--- config.mk ---
export PLATFORM = asap7
export DESIGN_NAME = comparator_serial_nbit
export DESIGN_NICKNAME = d
export VERILOG_FILES = /design/src/rtl/comparator_pkg.sv /design/src/rtl/comparator_digit.sv /design/src/rtl/comparator_serial_nbit.sv
export SDC_FILE = /design/constraint.sdc
export NUM_CORES = 1
export LEC_CHECK = 0
export BUFFER_PORTS_ARGS = -buffer_cell BUFx2_ASAP7_75t_R
export CORE_MARGIN = 1
export CORE_UTILIZATION = 40
export CORNER = BC
export CTS_BUF_LIST = BUFx4_ASAP7_75t_R
export DETAILED_ROUTE_END_ITERATION = 6
export SLEW_MARGIN = 20
export SYNTH_ARGS = -nofsm -noshare
export SYNTH_HDL_FRONTEND = slang
export SYNTH_SLANG_ARGS = --single-unit
export TNS_END_PERCENT = 5
--- constraint.sdc ---
# times in ps, capacitances in fF
create_clock -name clk -period 580 [get_ports clk]
set_input_delay 29 -clock clk [delete_from_list [all_inputs] [get_ports clk]]
set_output_delay 29 -clock clk [all_outputs]
set_load 2 [all_outputs]
--- src/rtl/comparator_pkg.sv ---
// Shared definitions for the serial magnitude comparator: FSM state
// encoding and the index-width helper used to size the slice counter.
package comparator_pkg;

    typedef enum logic [1:0] {
        ST_IDLE = 2'd0,
        ST_RUN  = 2'd1,
        ST_DONE = 2'd2
    } state_t;

    // Width of a counter that must hold 0..n-1; never narrower than one bit.
    function automatic int idx_width(input int n);
        return (n > 1) ? $clog2(n) : 1;
    endfunction

endpackage

--- src/rtl/comparator_digit.sv ---
// Combinational magnitude compare of one DIGIT-bit slice pair.
module comparator_digit #(
    parameter int DIGIT = 3
) (
    input  logic [DIGIT-1:0] a_s,
    input  logic [DIGIT-1:0] b_s,
    output logic             s_gt,
    output logic             s_lt,
    output logic             s_eq
);

    assign s_gt = (a_s > b_s);
    assign s_lt = (a_s < b_s);
    assign s_eq = (a_s == b_s);

endmodule

--- src/rtl/comparator_serial_nbit.sv ---
// Multi-cycle WIDTH-bit magnitude comparator, one DIGIT-bit slice per clock,
// MSB slice first, with cascade inputs deciding fully-equal operands.
module comparator_serial_nbit
    import comparator_pkg::*;
#(
    parameter int WIDTH      = 12,
    parameter int DIGIT      = 3,
    parameter int SIGNED     = 0,
    parameter int EARLY_EXIT = 1
) (
    input  logic             clk,
    input  logic             rst,
    input  logic             start,
    input  logic [WIDTH-1:0] a,
    input  logic [WIDTH-1:0] b,
    input  logic             L,
    input  logic             E,
    input  logic             G,
    output logic             busy,
    output logic             done,
    output logic             lt,
    output logic             eq,
    output logic             gt,
    output logic [1:0]       dbg_state
);

    localparam int NDIG = WIDTH / DIGIT;
    localparam int IW   = idx_width(NDIG);
    localparam logic [IW-1:0]    IDX_TOP = IW'(NDIG - 1);
    localparam logic [WIDTH-1:0] SMASK   = (SIGNED != 0) ? (WIDTH'(1) << (WIDTH - 1)) : '0;

    if ((DIGIT < 1) || (DIGIT > WIDTH) || ((WIDTH % DIGIT) != 0)) begin : g_bad_params
        $error("comparator_serial_nbit: WIDTH must be a non-zero multiple of DIGIT");
    end

    // Handshake: start is accepted on any rising edge where the FSM is in
    // IDLE or DONE (not busy); operands and cascade flags are captured then.
    // done pulses for exactly one cycle with lt/eq/gt already valid; the
    // result registers hold until the next result is written.
    state_t           state_q, state_d;
    logic [IW-1:0]    idx_q, idx_d;
    logic [WIDTH-1:0] a_q, b_q;
    logic             l_q, e_q, g_q;
    logic             dec_q, dec_d;
    logic             dgt_q, dgt_d;
    logic             lt_q, eq_q, gt_q;
    logic             lt_d, eq_d, gt_d;
    logic             load;
    logic             wr_res;

    logic [DIGIT-1:0] a_s, b_s;
    logic             s_gt, s_lt, s_eq;

    assign a_s = a_q[idx_q*DIGIT +: DIGIT];
    assign b_s = b_q[idx_q*DIGIT +: DIGIT];

    comparator_digit #(
        .DIGIT (DIGIT)
    ) u_digit (
        .a_s  (a_s),
        .b_s  (b_s),
        .s_gt (s_gt),
        .s_lt (s_lt),
        .s_eq (s_eq)
    );

    always_comb begin
        state_d = state_q;
        idx_d   = idx_q;
        dec_d   = dec_q;
        dgt_d   = dgt_q;
        load    = 1'b0;
        wr_res  = 1'b0;
        unique case (state_q)
            ST_IDLE, ST_DONE: begin
                state_d = ST_IDLE;
                if (start) begin
                    load    = 1'b1;
                    state_d = ST_RUN;
                    idx_d   = IDX_TOP;
                    dec_d   = 1'b0;
                    dgt_d   = 1'b0;
                end
            end
            ST_RUN: begin
                // Only the first unequal slice (from the MSB side) decides.
                if (!dec_q && !s_eq) begin
                    dec_d = 1'b1;
                    dgt_d = s_gt;
                end
                if (((EARLY_EXIT != 0) && dec_d) || (idx_q == '0)) begin
                    state_d = ST_DONE;
                    wr_res  = 1'b1;
                end else begin
                    idx_d = idx_q - 1'b1;
                end
            end
            default: state_d = ST_IDLE;
        endcase
    end

    // With no decision held the operands are fully equal and the cascade
    // flags pass straight through, unfiltered.
    assign gt_d = dec_d ? dgt_d  : g_q;
    assign lt_d = dec_d ? !dgt_d : l_q;
    assign eq_d = !dec_d & e_q;

    always_ff @(posedge clk or posedge rst) begin
        if (rst) begin
            state_q <= ST_IDLE;
            idx_q   <= '0;
            a_q     <= '0;
            b_q     <= '0;
            l_q     <= 1'b0;
            e_q     <= 1'b0;
            g_q     <= 1'b0;
            dec_q   <= 1'b0;
            dgt_q   <= 1'b0;
            lt_q    <= 1'b0;
            eq_q    <= 1'b0;
            gt_q    <= 1'b0;
        end else begin
            state_q <= state_d;
            idx_q   <= idx_d;
            dec_q   <= dec_d;
            dgt_q   <= dgt_d;
            if (load) begin
                a_q <= a ^ SMASK;
                b_q <= b ^ SMASK;
                l_q <= L;
                e_q <= E;
                g_q <= G;
            end
            if (wr_res) begin
                lt_q <= lt_d;
                eq_q <= eq_d;
                gt_q <= gt_d;
            end
        end
    end

    assign busy      = (state_q == ST_RUN);
    assign done      = (state_q == ST_DONE);
    assign lt        = lt_q;
    assign eq        = eq_q;
    assign gt        = gt_q;
    assign dbg_state = state_q;

endmodule

--- asap7_excerpts/config.mk ---
# Some lines of asap7/config.mk
# The design's config.mk overrides what is set with ?=.
export DONT_USE_CELLS          = *x1p*_ASAP7* *xp*_ASAP7*
export DONT_USE_CELLS          += SDF* ICG*
export IO_PLACER_H             ?= M4
export IO_PLACER_V             ?= M5
export MIN_ROUTING_LAYER       ?= M2
export MIN_CLK_ROUTING_LAYER   ?= M4
export MAX_ROUTING_LAYER       ?= M7
--- asap7_excerpts/tech.lef ---
# Some lines of asap7/lef/asap7_tech_1x_201209.lef
LAYER M1
  TYPE ROUTING ;
  DIRECTION VERTICAL ;
  PITCH 0.036 ;
  WIDTH 0.018 ;
END M1
LAYER M2
  TYPE ROUTING ;
  DIRECTION HORIZONTAL ;
  WIDTH 0.018 ;
  PITCH 0.045 0.036 ;
END M2
LAYER M3
  TYPE ROUTING ;
  DIRECTION VERTICAL ;
  PITCH 0.036 ;
  WIDTH 0.018 ;
END M3
LAYER M4
  TYPE ROUTING ;
  DIRECTION HORIZONTAL ;
  PITCH 0.048 ;
  WIDTH 0.024 ;
END M4
LAYER M5
  TYPE ROUTING ;
  DIRECTION VERTICAL ;
  PITCH 0.048 ;
  WIDTH 0.024 ;
END M5
LAYER M6
  TYPE ROUTING ;
  DIRECTION HORIZONTAL ;
  PITCH 0.064 ;
  WIDTH 0.032 ;
END M6
LAYER M7
  TYPE ROUTING ;
  DIRECTION VERTICAL ;
  PITCH 0.064 ;
  WIDTH 0.032 ;
  TYPE ROUTING ;
  DIRECTION VERTICAL ;
END M7
# Some lines of asap7/lef/asap7sc7p5t_28_R_1x_220121a.lef
SITE asap7sc7p5t
  CLASS CORE ;
  SIZE 0.054 BY 0.270 ;
END asap7sc7p5t
--- asap7_excerpts/setRC.tcl ---
# Some lines of asap7/setRC.tcl
# Resistance in kohm and capacitance in fF, per um of wire. Final timing uses extracted values instead.
set_layer_rc -layer M2 -resistance 4.62311E-02 -capacitance 1.84542E-01
set_layer_rc -layer M3 -resistance 3.63251E-02 -capacitance 1.53955E-01
set_layer_rc -layer M4 -resistance 2.03083E-02 -capacitance 1.89434E-01
set_layer_rc -layer M5 -resistance 1.93005E-02 -capacitance 1.71593E-01
set_layer_rc -layer M6 -resistance 1.18619E-02 -capacitance 1.76146E-01
set_layer_rc -layer M7 -resistance 1.25311E-02 -capacitance 1.47030E-01
set_wire_rc -signal -resistance 3.23151E-02 -capacitance 1.73323E-01
set_wire_rc -clock -resistance 5.13971E-02 -capacitance 1.44549E-01
--- asap7_excerpts/cells.lib ---
/* Excerpt of the cell library that the flow read, with its values unchanged. It holds, for a
   selection of cell families, the type with the most instances after synthesis of the first run.
   Some cells of the worst setup path after synthesis of the first run are included. Delay tables
   are given for some arcs of that path, cut to the rows and columns near its slews and loads. Of an
   arc's conditions, only those that set its delay on the path are kept. Units and nominal
   conditions, the same in each file, are given once. Other cells, attributes and tables are
   omitted. */
/* asap7/lib/NLDM/asap7sc7p5t_AO_RVT_FF_nldm_211120.lib.gz */
library (asap7sc7p5t_AO_RVT_FF_nldm_211120) {
  delay_model : table_lookup;
  capacitive_load_unit (1,ff);
  leakage_power_unit : "1pW";
  time_unit : "1ps";
  voltage_unit : "1V";
  nom_temperature : 0;
  nom_voltage : 0.77;
  operating_conditions (PVT_0P77V_0C) {
    process : 1;
    temperature : 0;
    voltage : 0.77;
  }
  lu_table_template (delay_template_7x7_x1) {
    variable_1 : input_net_transition;
    variable_2 : total_output_net_capacitance;
  }
  cell (AO211x2_ASAP7_75t_R) {
    area : 0.23328;
    pin (Y) {
      direction : output;
      function : "(A1 * A2) + (B) + (C)";
      timing () {
        related_pin : "B";
        timing_sense : positive_unate;
        timing_type : combinational;
        when : "(A1 * !A2 * !C)";
        cell_fall (delay_template_7x7_x1) {
          index_1 ("5, 10");
          index_2 ("1.44, 2.88");
          values ( \
            "16.9285, 19.4275", \
            "18.0711, 20.5558" \
          );
        }
      }
    }
    pin (A1) {
      direction : input;
      capacitance : 0.99904;
      rise_capacitance : 0.983469;
      fall_capacitance : 0.99904;
    }
    pin (A2) {
      direction : input;
      capacitance : 0.946684;
      rise_capacitance : 0.937693;
      fall_capacitance : 0.946684;
    }
    pin (B) {
      direction : input;
      capacitance : 0.903784;
      rise_capacitance : 0.888468;
      fall_capacitance : 0.903784;
    }
    pin (C) {
      direction : input;
      capacitance : 0.944065;
      rise_capacitance : 0.944065;
      fall_capacitance : 0.942056;
    }
  }
}
/* asap7/lib/NLDM/asap7sc7p5t_INVBUF_RVT_FF_nldm_220122.lib.gz */
library (asap7sc7p5t_INVBUF_RVT_FF_nldm_211120) {
  lu_table_template (delay_template_7x7_x1) {
    variable_1 : input_net_transition;
    variable_2 : total_output_net_capacitance;
  }
  cell (BUFx6f_ASAP7_75t_R) {
    area : 0.1458;
    pin (Y) {
      direction : output;
      function : "A";
      timing () {
        related_pin : "A";
        timing_sense : positive_unate;
        timing_type : combinational;
        cell_fall (delay_template_7x7_x1) {
          index_1 ("5, 10, 20");
          index_2 ("2.88, 5.76");
          values ( \
            "11.6621, 13.293", \
            "13.3651, 14.9841", \
            "16.4406, 18.0847" \
          );
        }
      }
    }
    pin (A) {
      direction : input;
      capacitance : 1.33316;
      rise_capacitance : 1.33316;
      fall_capacitance : 1.32962;
    }
  }
}
/* asap7/lib/NLDM/asap7sc7p5t_OA_RVT_FF_nldm_211120.lib.gz */
library (asap7sc7p5t_OA_RVT_FF_nldm_211120) {
  lu_table_template (delay_template_7x7_x1) {
    variable_1 : input_net_transition;
    variable_2 : total_output_net_capacitance;
  }
  cell (OA211x2_ASAP7_75t_R) {
    area : 0.11664;
    pin (Y) {
      direction : output;
      function : "(A1 * B * C) + (A2 * B * C)";
      timing () {
        related_pin : "B";
        timing_sense : positive_unate;
        timing_type : combinational;
        when : "(A1 * A2 * C)";
        cell_fall (delay_template_7x7_x1) {
          index_1 ("5, 10, 20");
          index_2 ("1.44, 2.88, 5.76");
          values ( \
            "25.5709, 28.4498, 33.0229", \
            "27.1545, 30.0301, 34.6137", \
            "30.2822, 33.1619, 37.7473" \
          );
        }
      }
    }
    pin (A1) {
      direction : input;
      capacitance : 0.541166;
      rise_capacitance : 0.536639;
      fall_capacitance : 0.541166;
    }
    pin (A2) {
      direction : input;
      capacitance : 0.570419;
      rise_capacitance : 0.570067;
      fall_capacitance : 0.570419;
    }
    pin (B) {
      direction : input;
      capacitance : 0.437017;
      rise_capacitance : 0.437017;
      fall_capacitance : 0.430291;
    }
    pin (C) {
      direction : input;
      capacitance : 0.447261;
      rise_capacitance : 0.447261;
      fall_capacitance : 0.439142;
    }
  }
  cell (OA21x2_ASAP7_75t_R) {
    area : 0.10206;
    leakage_power () {
      value : 118.393;
    }
    pin (Y) {
      direction : output;
      function : "(A1 * B) + (A2 * B)";
    }
    pin (A1) {
      direction : input;
      capacitance : 0.618357;
      rise_capacitance : 0.61012;
      fall_capacitance : 0.618357;
    }
    pin (A2) {
      direction : input;
      capacitance : 0.64849;
      rise_capacitance : 0.64849;
      fall_capacitance : 0.648421;
    }
    pin (B) {
      direction : input;
      capacitance : 0.636321;
      rise_capacitance : 0.636321;
      fall_capacitance : 0.629252;
    }
  }
  cell (OA22x2_ASAP7_75t_R) {
    area : 0.1458;
    pin (Y) {
      direction : output;
      function : "(A1 * B1) + (A1 * B2) + (A2 * B1) + (A2 * B2)";
      timing () {
        related_pin : "B1";
        timing_sense : positive_unate;
        timing_type : combinational;
        when : "(A1 * A2 * !B2)";
        cell_fall (delay_template_7x7_x1) {
          index_1 ("5, 10, 20, 40");
          index_2 ("1.44, 2.88");
          values ( \
            "18.8804, 21.3939", \
            "20.0223, 22.5386", \
            "22.3769, 24.8718", \
            "26.3555, 28.9164" \
          );
        }
      }
    }
    pin (A1) {
      direction : input;
      capacitance : 0.610814;
      rise_capacitance : 0.603169;
      fall_capacitance : 0.610814;
    }
    pin (A2) {
      direction : input;
      capacitance : 0.649591;
      rise_capacitance : 0.649288;
      fall_capacitance : 0.649591;
    }
    pin (B1) {
      direction : input;
      capacitance : 0.563203;
      rise_capacitance : 0.563203;
      fall_capacitance : 0.562858;
    }
    pin (B2) {
      direction : input;
      capacitance : 0.618206;
      rise_capacitance : 0.618206;
      fall_capacitance : 0.611621;
    }
  }
}
/* asap7/lib/NLDM/asap7sc7p5t_SIMPLE_RVT_FF_nldm_211120.lib.gz */
library (asap7sc7p5t_SIMPLE_RVT_FF_nldm_250407) {
  lu_table_template (delay_template_7x7) {
    variable_1 : input_net_transition;
    variable_2 : total_output_net_capacitance;
  }
  cell (AND2x4_ASAP7_75t_R) {
    area : 0.1458;
    pin (Y) {
      direction : output;
      function : "(A * B)";
      timing () {
        related_pin : "A";
        timing_sense : positive_unate;
        timing_type : combinational;
        cell_fall (delay_template_7x7) {
          index_1 ("5, 10");
          index_2 ("2.88, 5.76");
          values ( \
            "14.2719, 16.503", \
            "15.9704, 18.202" \
          );
        }
      }
    }
    pin (A) {
      direction : input;
      capacitance : 1.12829;
      rise_capacitance : 1.12829;
      fall_capacitance : 1.10568;
    }
    pin (B) {
      direction : input;
      capacitance : 1.0873;
      rise_capacitance : 1.08537;
      fall_capacitance : 1.0873;
    }
  }
  cell (NAND2x1_ASAP7_75t_R) {
    area : 0.08748;
    cell_leakage_power : 73.0228;
    leakage_power () {
      value : 73.0228;
    }
    pin (Y) {
      direction : output;
      function : "(!A) + (!B)";
    }
    pin (A) {
      direction : input;
      capacitance : 1.07898;
      rise_capacitance : 1.07898;
      fall_capacitance : 1.04531;
    }
    pin (B) {
      direction : input;
      capacitance : 1.08055;
      rise_capacitance : 1.07894;
      fall_capacitance : 1.08055;
    }
  }
  cell (OR4x2_ASAP7_75t_R) {
    area : 0.11664;
    pin (Y) {
      direction : output;
      function : "(A) + (B) + (C) + (D)";
      timing () {
        related_pin : "C";
        timing_sense : positive_unate;
        timing_type : combinational;
        cell_fall (delay_template_7x7) {
          index_1 ("5, 10, 20, 40");
          index_2 ("2.88, 5.76, 11.52");
          values ( \
            "34.4198, 39.6615, 48.251", \
            "35.3186, 40.5636, 49.1541", \
            "37.0467, 42.2917, 50.8846", \
            "40.4303, 45.6838, 54.2735" \
          );
        }
      }
    }
    pin (A) {
      direction : input;
      capacitance : 0.656953;
      rise_capacitance : 0.656953;
      fall_capacitance : 0.655805;
    }
    pin (B) {
      direction : input;
      capacitance : 0.61397;
      rise_capacitance : 0.602273;
      fall_capacitance : 0.61397;
    }
    pin (C) {
      direction : input;
      capacitance : 0.611683;
      rise_capacitance : 0.599487;
      fall_capacitance : 0.611683;
    }
    pin (D) {
      direction : input;
      capacitance : 0.629715;
      rise_capacitance : 0.616013;
      fall_capacitance : 0.629715;
    }
  }
}
/* asap7/lib/NLDM/asap7sc7p5t_SEQ_RVT_FF_nldm_220123.lib */
library (asap7sc7p5t_SEQ_RVT_FF_nldm_220123) {
  lu_table_template (delay_template_7x7) {
    variable_1 : input_net_transition;
    variable_2 : total_output_net_capacitance;
  }
  cell (DFFASRHQNx1_ASAP7_75t_R) {
    area : 0.37908;
    leakage_power () {
      value : 190.671;
    }
    pin (QN) {
      direction : output;
      function : "IQN";
      timing () {
        related_pin : "CLK";
        timing_sense : non_unate;
        timing_type : rising_edge;
        cell_fall (delay_template_7x7) {
          index_1 ("5, 10, 20");
          index_2 ("2.88, 5.76");
          values ( \
            "46.7566, 56.3899", \
            "48.2945, 57.9249", \
            "51.0991, 60.73" \
          );
        }
      }
    }
    pin (CLK) {
      direction : input;
      capacitance : 0.503152;
      rise_capacitance : 0.503152;
      fall_capacitance : 0.502958;
    }
    pin (D) {
      direction : input;
      capacitance : 0.623429;
      rise_capacitance : 0.623429;
      fall_capacitance : 0.620511;
    }
    pin (RESETN) {
      direction : input;
      capacitance : 0.802909;
      rise_capacitance : 0.802909;
      fall_capacitance : 0.800303;
    }
    pin (SETN) {
      direction : input;
      capacitance : 1.16446;
      rise_capacitance : 1.16211;
      fall_capacitance : 1.16446;
    }
    ff (IQN,IQNN) {
      clear : "!SETN";
      clocked_on : "CLK";
      next_state : "!D";
      preset : "!RESETN";
    }
  }
}
## The excerpt's cells in the synthesized netlist of the first run

Instances and area:

| cell | number | area of all instances (um2) |
|---|---|---|
| NAND2x1 | 41 | 3.587 |
| DFFASRHQNx1 | 36 | 13.647 |
| OA21x2 | 30 | 3.062 |
| OA211x2 | 10 | 1.166 |
| AO211x2 | 7 | 1.633 |
| AND2x4 | 2 | 0.292 |
| BUFx6f | 2 | 0.292 |
| OA22x2 | 1 | 0.146 |
| OR4x2 | 1 | 0.117 |
| types not in the excerpt (21) | 60 | 5.118 |
| all cells | 190 | 29.058 |

## Slew, load and delay along the worst setup path after synthesis of the first run

OpenSTA, ideal clock, no wires.

| launch | value |
|---|---|
| path type | register to register |
| clock arrival at the launching flip-flop | 0.0 ps |

Arc by arc:

| cell | arc | transitions | slew at the input (ps) | output load (fF) | arc delay (ps) |
|---|---|---|---|---|---|
| DFFASRHQNx1 | CLK->QN | rise->fall | 0.0 | 5.17 | 52.9 |
| BUFx12f | A->Y | fall->fall | 37.7 | 9.21 | 21.8 |
| AND2x4 | A->Y | fall->fall | 9.3 | 0.90 | 14.2 |
| AO211x2 | B->Y | fall->fall | 5.1 | 2.39 | 18.6 |
| OA211x2 | B->Y | fall->fall | 10.3 | 1.13 | 26.6 |
| OR4x2 | C->Y | fall->fall | 10.5 | 4.11 | 37.6 |
| OA22x2 | B1->Y | fall->fall | 19.1 | 0.51 | 20.6 |
| AO32x1 | A3->Y | fall->fall | 6.8 | 1.33 | 24.3 |
| BUFx6f | A->Y | fall->fall | 11.6 | 2.39 | 13.6 |
| OA211x2 | A1->Y | fall->fall | 5.5 | 0.62 | 20.9 |

| at the end point | value |
|---|---|
| arrival | 251.1 ps |
| required time | 574.1 ps |
| path slack | 323.0 ps |

==> flow_summary.json, run 1 <==
{
  "final.setup.tns_ps": 0,
  "maxCapViolCount": 0,
  "coreArea_um2": 71.0,
  "die_width_um": 10.5,
  "clock-sinks": 36,
  "port_buffers": 36,
  "post-route-min-period_ps": 309,
  "grt_max_degree": 59,
  "swShare_pct": 37.7,
  "power.internal_mw": 0.308,
  "powerDensity_nw_per_um2": 14200,
  "clock.fmax_mhz": 3240,
  "power_frac_comb_pct": 50.4,
  "wl_per_cell_um": 1.50,
  "dr.pass1.iters": 4,
  "p_leak_nw": 16.4,
  "areaGrowthSynthToFinish_pct": 19.5,
  "final_net_count": 291,
  "seq_area_frac_synth_pct": 47.0,
  "cts_buffers": 5,
  "clockBufferDepth": 2,
  "fill_cells": 392,
  "relSlewSlack_pct": 30.9,
  "drive_above_1_share_pct": 41.3,
  "setup_viol": 0,
  "skew_ps": 2.21,
  "vias": 1843,
  "syn_inst": 190,
  "routed_wl_um": 480,
  "final_cells": 321,
  "clock_latency_ps": 41,
  "hp-class": "in -> reg",
  "cts_resized": 0,
  "cp.arrival_ps": 337,
  "end_kind": "flop",
  "fin_ws_ps": 271,
  "grt_pass1_vias": 1808,
  "slew_viol_final": 0,
  "antenna_cells": 0,
  "required_ps": 608,
  "place_hpwl_um": 355,
  "cp_max_fo": 22,
  "cts_max_level": 2,
  "post_cts.repair.setup_buffers": 0,
  "grt_first_pass_wirelength_um": 803,
  "start_util_pct": 40.9,
  "hold_viol_final": 0,
  "outcome": "finished clean",
  "die_h_um": 10.5,
  "ys_types": 30,
  "cts.clk_slew.worst_paths_ps": 15,
  "switchingPower_mw": 0.186,
  "track_usage_pct": 5.68,
  "place_ws_ps": 278,
  "critPathKind": "reg -> reg",
  "rows": 31,
  "syn_area_um2": 29.1,
  "worstMarginPinSlew_ps": 221,
  "viasPerCell": 5.74,
  "pwr-share-clk_pct": 9.8,
  "drc_errors": 0,
  "worst_setup_path_start_kind": "flop",
  "detail-route-antenna-nets": 0,
  "grt_overflow": 0,
  "io_pins": 37,
  "avgSynthCellArea_um2": 0.153,
  "tritoncts": "done",
  "ir_worst_vdd_v": 0.00290,
  "dpl.cell_count": 313,
  "synth_seq_cells": 36,
  "fin_crit_sh_pct": 53.3,
  "grt_setup_unrepaired": "false",
  "die-area_um2": 111,
  "gp_congestion": 0.522,
  "cts-root-buf": "BUFx4",
  "seqPwrFrac_pct": 39.8,
  "ys_warn_count": 1,
  "drtIter0Drc": 42
}
[state kept, by name, indices dropped and copies added (netlist names), 2 cells and up]
name and count:
b_q 12, idx_q 2, dbg_state 2, a_q 12
[kinds of logic (layout without fill, tap and decap cells)]
family	Yosys count	in the layout	synth area share (%)
adders and majority gates	1	1	0.452
DFF	36	36	47.0
AOI/OAI and AO/OA	59	59	25.7
and+or+nand+nor	63	63	19.9
buffers and inverters	30	64	6.87
other	1	36	0.151
[power by group through the flow]
stage | Sequential, mW | Combinational (mW) | Clock (mW)
final | 0.197 | 0.249 | 0.0484
after global routing | 0.200 | 0.262 | 0.0515
after CTS | 0.198 | 0.250 | 0.0492
after global placement | 0.200 | 0.248 | 0
after detailed placement | 0.200 | 0.249 | 0
after floorplan | 0.190 | 0.236 | 0
[final cells by class]
class	instances	area [um^2]	share of cell area (%)
Sequential cell	36	13.6	39.3
Clock buffer	5	0.510	1.47
Tap cell	62	1.81	5.21
Timing Repair Buffer	39	2.84	8.19
Tie cell	36	1.57	4.53
Inverter	20	0.919	2.64
Multi-Input combinational cell	123	13.4	38.7
[worst max-delay path, stage by stage (launching register included)]
cell	delay, ps
DFFASRHQNx1	92
INVx2	39
AO211x2	35
AOI211x1	17
OR4x2	41
OAI21x1	21
INVx2	10
NAND2x1	13
OA211x2	21
[layout by cell type (no fill, tap or decap)]
master	n
BUFx4	5
NAND2x2	1
AND4x1	1
BUFx2	39
AOI21x1	1
NOR2x1	3
OA21x2	30
OA211x2	10
AND3x1	1
AND2x4	2
AO211x2	7
AND2x2	6
TIEHIx1	36
AOI211x1	3
OAI21x1	2
AO32x1	3
INVx1	17
OR3x1	5
NAND2x1	40
OR2x2	1
OA22x2	1
AOI22x1	1
AO21x1	1
INVx2	3
NAND3x1	1
OR4x2	1
OR5x1	1
MAJx2	1
DFFASRHQNx1	36
[worst paths after layout]
kind	from	to	slack, ps	depth (start not counted)
setup / recovery	idx_q[0]$_DFFE_PP0P_	gt$_DFFE_PP0P_	271	8
hold / removal	a[3]	a_q[3]$_DFFE_PP0P_	1	2
setup reg to reg	idx_q[0]$_DFFE_PP0P_	gt$_DFFE_PP0P_	271	8
hold reg to reg	eq$_DFFE_PP0P_	eq$_DFFE_PP0P_	48	2
max in group asynchronous	rst	b_q[1]$_DFFE_PP0P_	504	2
min in group asynchronous	rst	a_q[3]$_DFFE_PP0P_	43	2
[per-layer routing]
layer,vias to the layer above,routed length [um],global-route usage (%)
M1,743,-,-
M2,1003,195,11.9
M3,75,231,11.1
M4,22,29,2.61
M5,0,23,2.33
M6,0,0,0
M7,-,0,0
[cells in the mapped netlist]
| cell | n | area [um^2] |
|---|---|---|
| BUFx2 | 6 | 0.437 |
| INVx1 | 17 | 0.744 |
| NAND2x1 | 41 | 3.59 |
| AOI22x1 | 1 | 0.146 |
| OA22x2 | 1 | 0.146 |
| NOR2x1 | 3 | 0.262 |
| OAI21x1 | 2 | 0.233 |
| AO21x1 | 1 | 0.0875 |
| BUFx12f | 1 | 0.262 |
| AND4x1 | 1 | 0.102 |
| AO32x1 | 3 | 0.350 |
| MAJx2 | 1 | 0.131 |
| BUFx6f | 2 | 0.292 |
| DFFASRHQNx1 | 36 | 13.6 |
| AND2x4 | 2 | 0.292 |
| INVx2 | 3 | 0.175 |
| AND2x2 | 6 | 0.525 |
| AND3x1 | 1 | 0.0875 |
| AO211x2 | 7 | 1.63 |
| OR4x2 | 1 | 0.117 |
| TIEHIx1 | 1 | 0.0437 |
| OR3x1 | 5 | 0.437 |
| OR5x1 | 1 | 0.117 |
| OR2x2 | 1 | 0.0875 |
| AOI21x1 | 1 | 0.117 |
| BUFx3 | 1 | 0.0875 |
| OA21x2 | 30 | 3.06 |
| AOI211x1 | 3 | 0.525 |
| OA211x2 | 10 | 1.17 |
| NAND3x1 | 1 | 0.160 |
[timing repair]
item,4_1_cts,5_1_grt
hold endpoints to repair,0,3
setup endpoints to repair,0,0
hold buffers,0,3
[metrics by stage]
stage | hold WS, ps | utilization [%] | instance area (um^2) | power (mW)
global placement | 45.3 | 47.9 | 34.0 | 0.448
global route | 0.0381 | 48.9 | 34.7 | 0.513
floorplan | 33.9 | - | 30.6 | 0.425
finish | 1.13 | 48.9 | 34.7 | 0.494
detailed placement | 45.4 | 47.9 | 34.0 | 0.449
CTS | 0.998 | 48.6 | 34.5 | 0.497
(Power assumes the default switching activity.)
==> run 2, diff against run 1 <==
==> constraint.sdc (replaced) <==
# times in ps, capacitances in fF
create_clock -name clk -period 320 [get_ports clk]
set_input_delay 16 -clock clk [delete_from_list [all_inputs] [get_ports clk]]
set_output_delay 16 -clock clk [all_outputs]
set_load 2 [all_outputs]
==> run 2 against run 1 <==
  * Sequential share of layout area fell by 4.3 points
  * Cell count rose by 17%
  * Die area did not move
  * Routed wire length rose by 3.8%
  * First-iteration DRC count fell by 48%
  * Utilization rose by 6.0 points
  * Maximum frequency rose by 14%
  * Final area rose by 12%
  * Sequential cell count did not move
  * Largest power group unchanged
  * Sequential power rose by 78%
  * Critical path type unchanged
==> flow_summary.json, run 2 (same netlist as run 1, synthesis figures left out) <==
{
  "pwr-share-clk_pct": 11.6,
  "required_ps": 348,
  "die-area_um2": 111,
  "outcome": "finished clean",
  "antenna_cells": 0,
  "ir_worst_vdd_v": 0.00526,
  "port_buffers": 36,
  "coreArea_um2": 71.0,
  "final-seq-area_um2": 13.6,
  "io_pins": 37,
  "final_util_pct": 54.9,
  "power_frac_comb_pct": 50.7,
  "switchingPower_mw": 0.347,
  "relSlewSlack_pct": 30.6,
  "grt_setup_unrepaired": "false",
  "clock-sinks": 36,
  "p_leak_nw": 19.1,
  "final_cells": 377,
  "die_h_um": 10.5,
  "cp.arrival_ps": 300,
  "detail-route-antenna-nets": 0,
  "swShare_pct": 37.3,
  "route.m4.wl_um": 33,
  "wirelength_m2_um": 200,
  "powerDensity_nw_per_um2": 23900,
  "routed_wl_um": 498,
  "cts_buffers": 5,
  "die_width_um": 10.5,
  "power.internal_mw": 0.583,
  "drive_above_1_share_pct": 51.7,
  "hold_viol_final": 0,
  "cts.clk_slew.worst_paths_ps": 16,
  "dr.pass1.iters": 3,
  "worst_setup_path_start_kind": "flop",
  "final_area_um2": 39.0,
  "grt_first_pass_wirelength_um": 900,
  "worstMarginPinSlew_ps": 222,
  "cts_resized": 0,
  "rows": 31,
  "grt_pass1_vias": 2133,
  "final.setup.tns_ps": 0,
  "start_util_pct": 40.9,
  "placed_area_um2": 34.3,
  "place_hpwl_um": 369,
  "skew_ps": 2.20,
  "grt_overflow": 0,
  "gp_congestion": 0.517,
  "post-route-min-period_ps": 272,
  "areaGrowthSynthToFinish_pct": 34.1,
  "final_cell_mix": "BUFx2 (89), NAND2x1 (40), DFFASRHQNx1 (36), TIEHIx1 (36), OA21x2 (30)",
  "routed-wl-m3_um": 246,
  "slew_viol_final": 0,
  "fin_crit_sh_pct": 85.0,
  "grt_max_degree": 37,
  "critPathKind": "reg -> reg",
  "cp_max_fo": 9,
  "cts_max_level": 2,
  "wl_per_cell_um": 1.32,
  "seqPwrFrac_pct": 37.6,
  "final_common_cell": "BUFx2",
  "fill_cells": 404,
  "drtIter0Drc": 22,
  "vias": 2074,
  "final_net_count": 344,
  "setup_viol": 0,
  "viasPerCell": 5.50,
  "largest_registers": "a_q x12, b_q x12",
  "dpl.cell_count": 316,
  "clock.fmax_mhz": 3680,
  "end_kind": "flop",
  "tritoncts": "done",
  "hp-class": "in -> reg",
  "clockBufferDepth": 2,
  "drc_errors": 0,
  "cts-root-buf": "BUFx4",
  "maxCapViolCount": 0,
  "track_usage_pct": 6.20,
  "clock_latency_ps": 41,
  "reg2reg_slack_ps": 48,
  "multiInputGateArea_um2": 13.4
}
## run 2: cell types whose count changed in the layout (fill, tap and decap cells not counted), sizes merged
cell	previous run	this run
BUF	44	99
INV	20	21
## run 2: final cells by class
type	instances	area share [%]
repair buffers	92	17.5
inverters	20	2.36
clock inverters	1	0.150
tie cells	36	4.04
multi-input cells	123	34.5
well taps	62	4.64
clock buffers	7	1.83
flip-flops and latches	36	35.0
## run 2: worst paths after layout
check                                          start              endpoint  cells after the start
worst min-delay path                           b[11]   b_q[11]$_DFFE_PP0P_                      3
max in group asynchronous                        rst  idx_q[1]$_DFFE_PP0P_                      2
worst min register to register    b_q[0]$_DFFE_PP0P_    b_q[0]$_DFFE_PP0P_                      2
worst max register to register  idx_q[1]$_DFFE_PP0P_        gt$_DFFE_PP0P_                      8
worst max-delay path            idx_q[1]$_DFFE_PP0P_        gt$_DFFE_PP0P_                      8
min in group asynchronous                        rst    a_q[3]$_DFFE_PP0P_                      2
## run 2: power groups by stage
stage	clock network [mW]	registers (mW)	logic [mW]
final	0.108	0.350	0.471
after global routing	0.115	0.356	0.497
after CTS	0.111	0.352	0.472
after detailed placement	0	0.356	0.458
after global placement	0	0.356	0.457
after floorplan	0	0.344	0.427
## run 2: critical path, stage by stage, from the launching register on
cell	delay (ps)
DFFASRHQNx1	68
INVx2	21
OA211x2	38
OA211x2	24
OR4x2	38
OAI21x1	21
INVx2	10
NAND2x1	14
OA211x2	21
## run 2: timing repair
| item | 4_1_cts | 5_1_grt |
|---|---|---|
| hold buffers | 51 | 2 |
| hold endpoints to repair | 27 | 2 |
| setup buffers | 0 | 0 |
| setup endpoints to repair | 0 | 0 |
## run 2: through the flow
step,hold WS [ps],setup slack [ps],total power [mW]
CTS,0.108,48.9,0.935
global route,0.792,40.4,0.967
finish,1.08,48.0,0.930
detailed placement,32.4,52.5,0.814
floorplan,20.9,63.0,0.771
global placement,32.3,54.2,0.814
## run 2: metal layers
| metal | track usage (%) | vias up | part of all wire [%] |
|---|---|---|---|
| M7 | 0 | - | 0 |
| M5 | 2.07 | 0 | 3.6 |
| M2 | 13.3 | 1118 | 40 |
| M1 | - | 852 | - |
| M3 | 12.4 | 81 | 49 |
| M4 | 2.50 | 23 | 6.6 |
| M6 | 0 | 0 | 0 |
==> run 3, diff against run 2 <==
==> constraint.sdc (replaced) <==
# times in ps, capacitances in fF
create_clock -name clk -period 260 [get_ports clk]
set_input_delay 13 -clock clk [delete_from_list [all_inputs] [get_ports clk]]
set_output_delay 13 -clock clk [all_outputs]
set_load 2 [all_outputs]
==> run 3 against run 2 <==
  * Worst hold slack improved by 0.59 ps
  * Critical path depth did not move
  * Clock-buffer cell count fell by 2
  * Highest routed layer unchanged
==> flow_summary.json, run 3 (same netlist as run 1, synthesis figures left out) <==
{
  "outcome": "finished clean",
  "rows": 31,
  "gp_congestion": 0.522,
  "cp.arrival_ps": 279,
  "relSlewSlack_pct": 68.8,
  "cts.clk_slew.worst_paths_ps": 18,
  "grt_first_pass_wirelength_um": 893,
  "required_ps": 288,
  "die-area_um2": 111,
  "wirelength_m2_um": 210,
  "clock_latency_ps": 42,
  "dpl.cell_count": 321,
  "final_common_cell": "BUFx2",
  "power_frac_comb_pct": 52.0,
  "dr.pass1.iters": 2,
  "start_util_pct": 40.9,
  "place_hpwl_um": 381,
  "drive_above_1_share_pct": 52.8,
  "worstMarginPinSlew_ps": 99.7,
  "worst_setup_path_start_kind": "flop",
  "post-route-min-period_ps": 252,
  "pwr-share-clk_pct": 10.8,
  "final_cells": 384,
  "slew_viol_final": 0,
  "r2r-start": "idx_q[0]$_DFFE_PP0P_",
  "tritoncts": "done",
  "die_h_um": 10.5,
  "cts_max_level": 2,
  "p_total_mw": 1.15,
  "largest_registers": "a_q x12, b_q x12",
  "coreArea_um2": 71.0,
  "drtIter0Drc": 46,
  "swShare_pct": 38.2,
  "fin_ws_ps": 8.44,
  "final_util_pct": 55.7,
  "io_pins": 37,
  "areaGrowthSynthToFinish_pct": 36.0,
  "routed-wl-m3_um": 255,
  "viasPerCell": 5.67,
  "fill_cells": 417,
  "track_usage_pct": 6.24,
  "switchingPower_mw": 0.439,
  "maxCapViolCount": 0,
  "reg2regPathDepth": 8,
  "powerDensity_nw_per_um2": 29100,
  "ir_worst_vdd_v": 0.00576,
  "reg2reg_slack_ps": 8,
  "cts_buffers": 5,
  "hp-class": "in -> async",
  "final_net_count": 351,
  "p_leak_nw": 19.6,
  "antenna_cells": 0,
  "grt_max_degree": 28,
  "r2r_end": "idx_q[1]$_DFFE_PP0P_",
  "skew_ps": 2.57,
  "final.setup.tns_ps": 0,
  "final_cell_mix": "BUFx2 (91), NAND2x1 (40), DFFASRHQNx1 (36), TIEHIx1 (36), OA21x2 (30)",
  "seqPwrFrac_pct": 37.3,
  "vias": 2178,
  "setup_viol": 0,
  "drc_errors": 0,
  "hold_viol_final": 0,
  "wl_per_cell_um": 1.35,
  "clock.fmax_mhz": 3980,
  "cts_resized": 0,
  "routed_wl_um": 520,
  "power.internal_mw": 0.711,
  "grt_setup_unrepaired": "false",
  "cts-root-buf": "BUFx4",
  "die_width_um": 10.5,
  "critPathKind": "reg -> reg",
  "grt_pass1_vias": 2093,
  "cp_max_fo": 14,
  "end_kind": "flop",
  "clock-sinks": 36,
  "place_ws_ps": 12.5,
  "detail-route-antenna-nets": 0,
  "route.m4.wl_um": 35,
  "grt_overflow": 0,
  "port_buffers": 36,
  "clockBufferDepth": 2,
  "fin_crit_sh_pct": 96.8
}
## run 3: cell type report
| cell class | instances | area (um^2) | area share, % |
|---|---|---|---|
| multi-input cells | 123 | 13.4 | 34.0 |
| repair buffers | 99 | 7.45 | 18.8 |
| tie cells | 36 | 1.57 | 3.98 |
| clock inverters | 3 | 0.190 | 0.480 |
| inverters | 20 | 0.919 | 2.32 |
| clock buffers | 5 | 0.510 | 1.29 |
| flip-flops and latches | 36 | 13.6 | 34.5 |
| well taps | 62 | 1.81 | 4.57 |
## run 3: critical path, cell delays in order (launching register included)
cell,delay [ps]
DFFASRHQNx1,49
BUFx6f,22
AND2x4,16
AO211x2,19
OA211x2,27
OR4x2,39
OR3x1,28
AO32x1,26
AOI21x1,9
## run 3: power groups by stage
stage	logic [mW]	clock network [mW]	registers (mW)
CTS	0.599	0.125	0.430
global route	0.628	0.131	0.436
floorplan	0.525	0	0.423
finish	0.598	0.124	0.429
detailed placement	0.579	0	0.435
global placement	0.577	0	0.438
## run 3: per-layer routing
metal	track usage, %	part of all wire, %	up-vias
M4	2.35	6.7	21
M3	12.5	49	92
M6	0	0	0
M1	-	-	866
M2	13.7	40	1199
M7	0	0	-
M5	2.03	3.5	0
## run 3: repair_timing
action / 4_1_cts / 5_1_grt
setup buffers: 0 / 0
hold endpoints to repair: 42 / 0
hold buffers: 55 / 0
setup endpoints to repair: 0 / 0
## run 3: how the worst max path moves through the flow
stage	startpoint	end	slack, ps	depth (start not counted)
after global placement	idx_q[0]$_DFFE_PP0P_	gt$_DFFE_PP0P_	13	8
after global routing	idx_q[0]$_DFFE_PP0P_	gt$_DFFE_PP0P_	3	8
after floorplan	idx_q[0]$_DFFE_PP0P_	gt$_DFFE_PP0P_	3	9
final	idx_q[0]$_DFFE_PP0P_	idx_q[1]$_DFFE_PP0P_	8	8
after detailed placement	idx_q[0]$_DFFE_PP0P_	gt$_DFFE_PP0P_	13	8
after CTS	idx_q[0]$_DFFE_PP0P_	idx_q[1]$_DFFE_PP0P_	10	8
## run 3: stage by stage
stage | cell area [um^2] | hold WS, ps
after floorplan | 30.6 | 17.9
after global placement | 34.8 | 29.3
after detailed placement | 34.8 | 29.4
after CTS | 39.5 | 4.51
after global routing | 39.5 | 5.01
final | 39.5 | 1.67
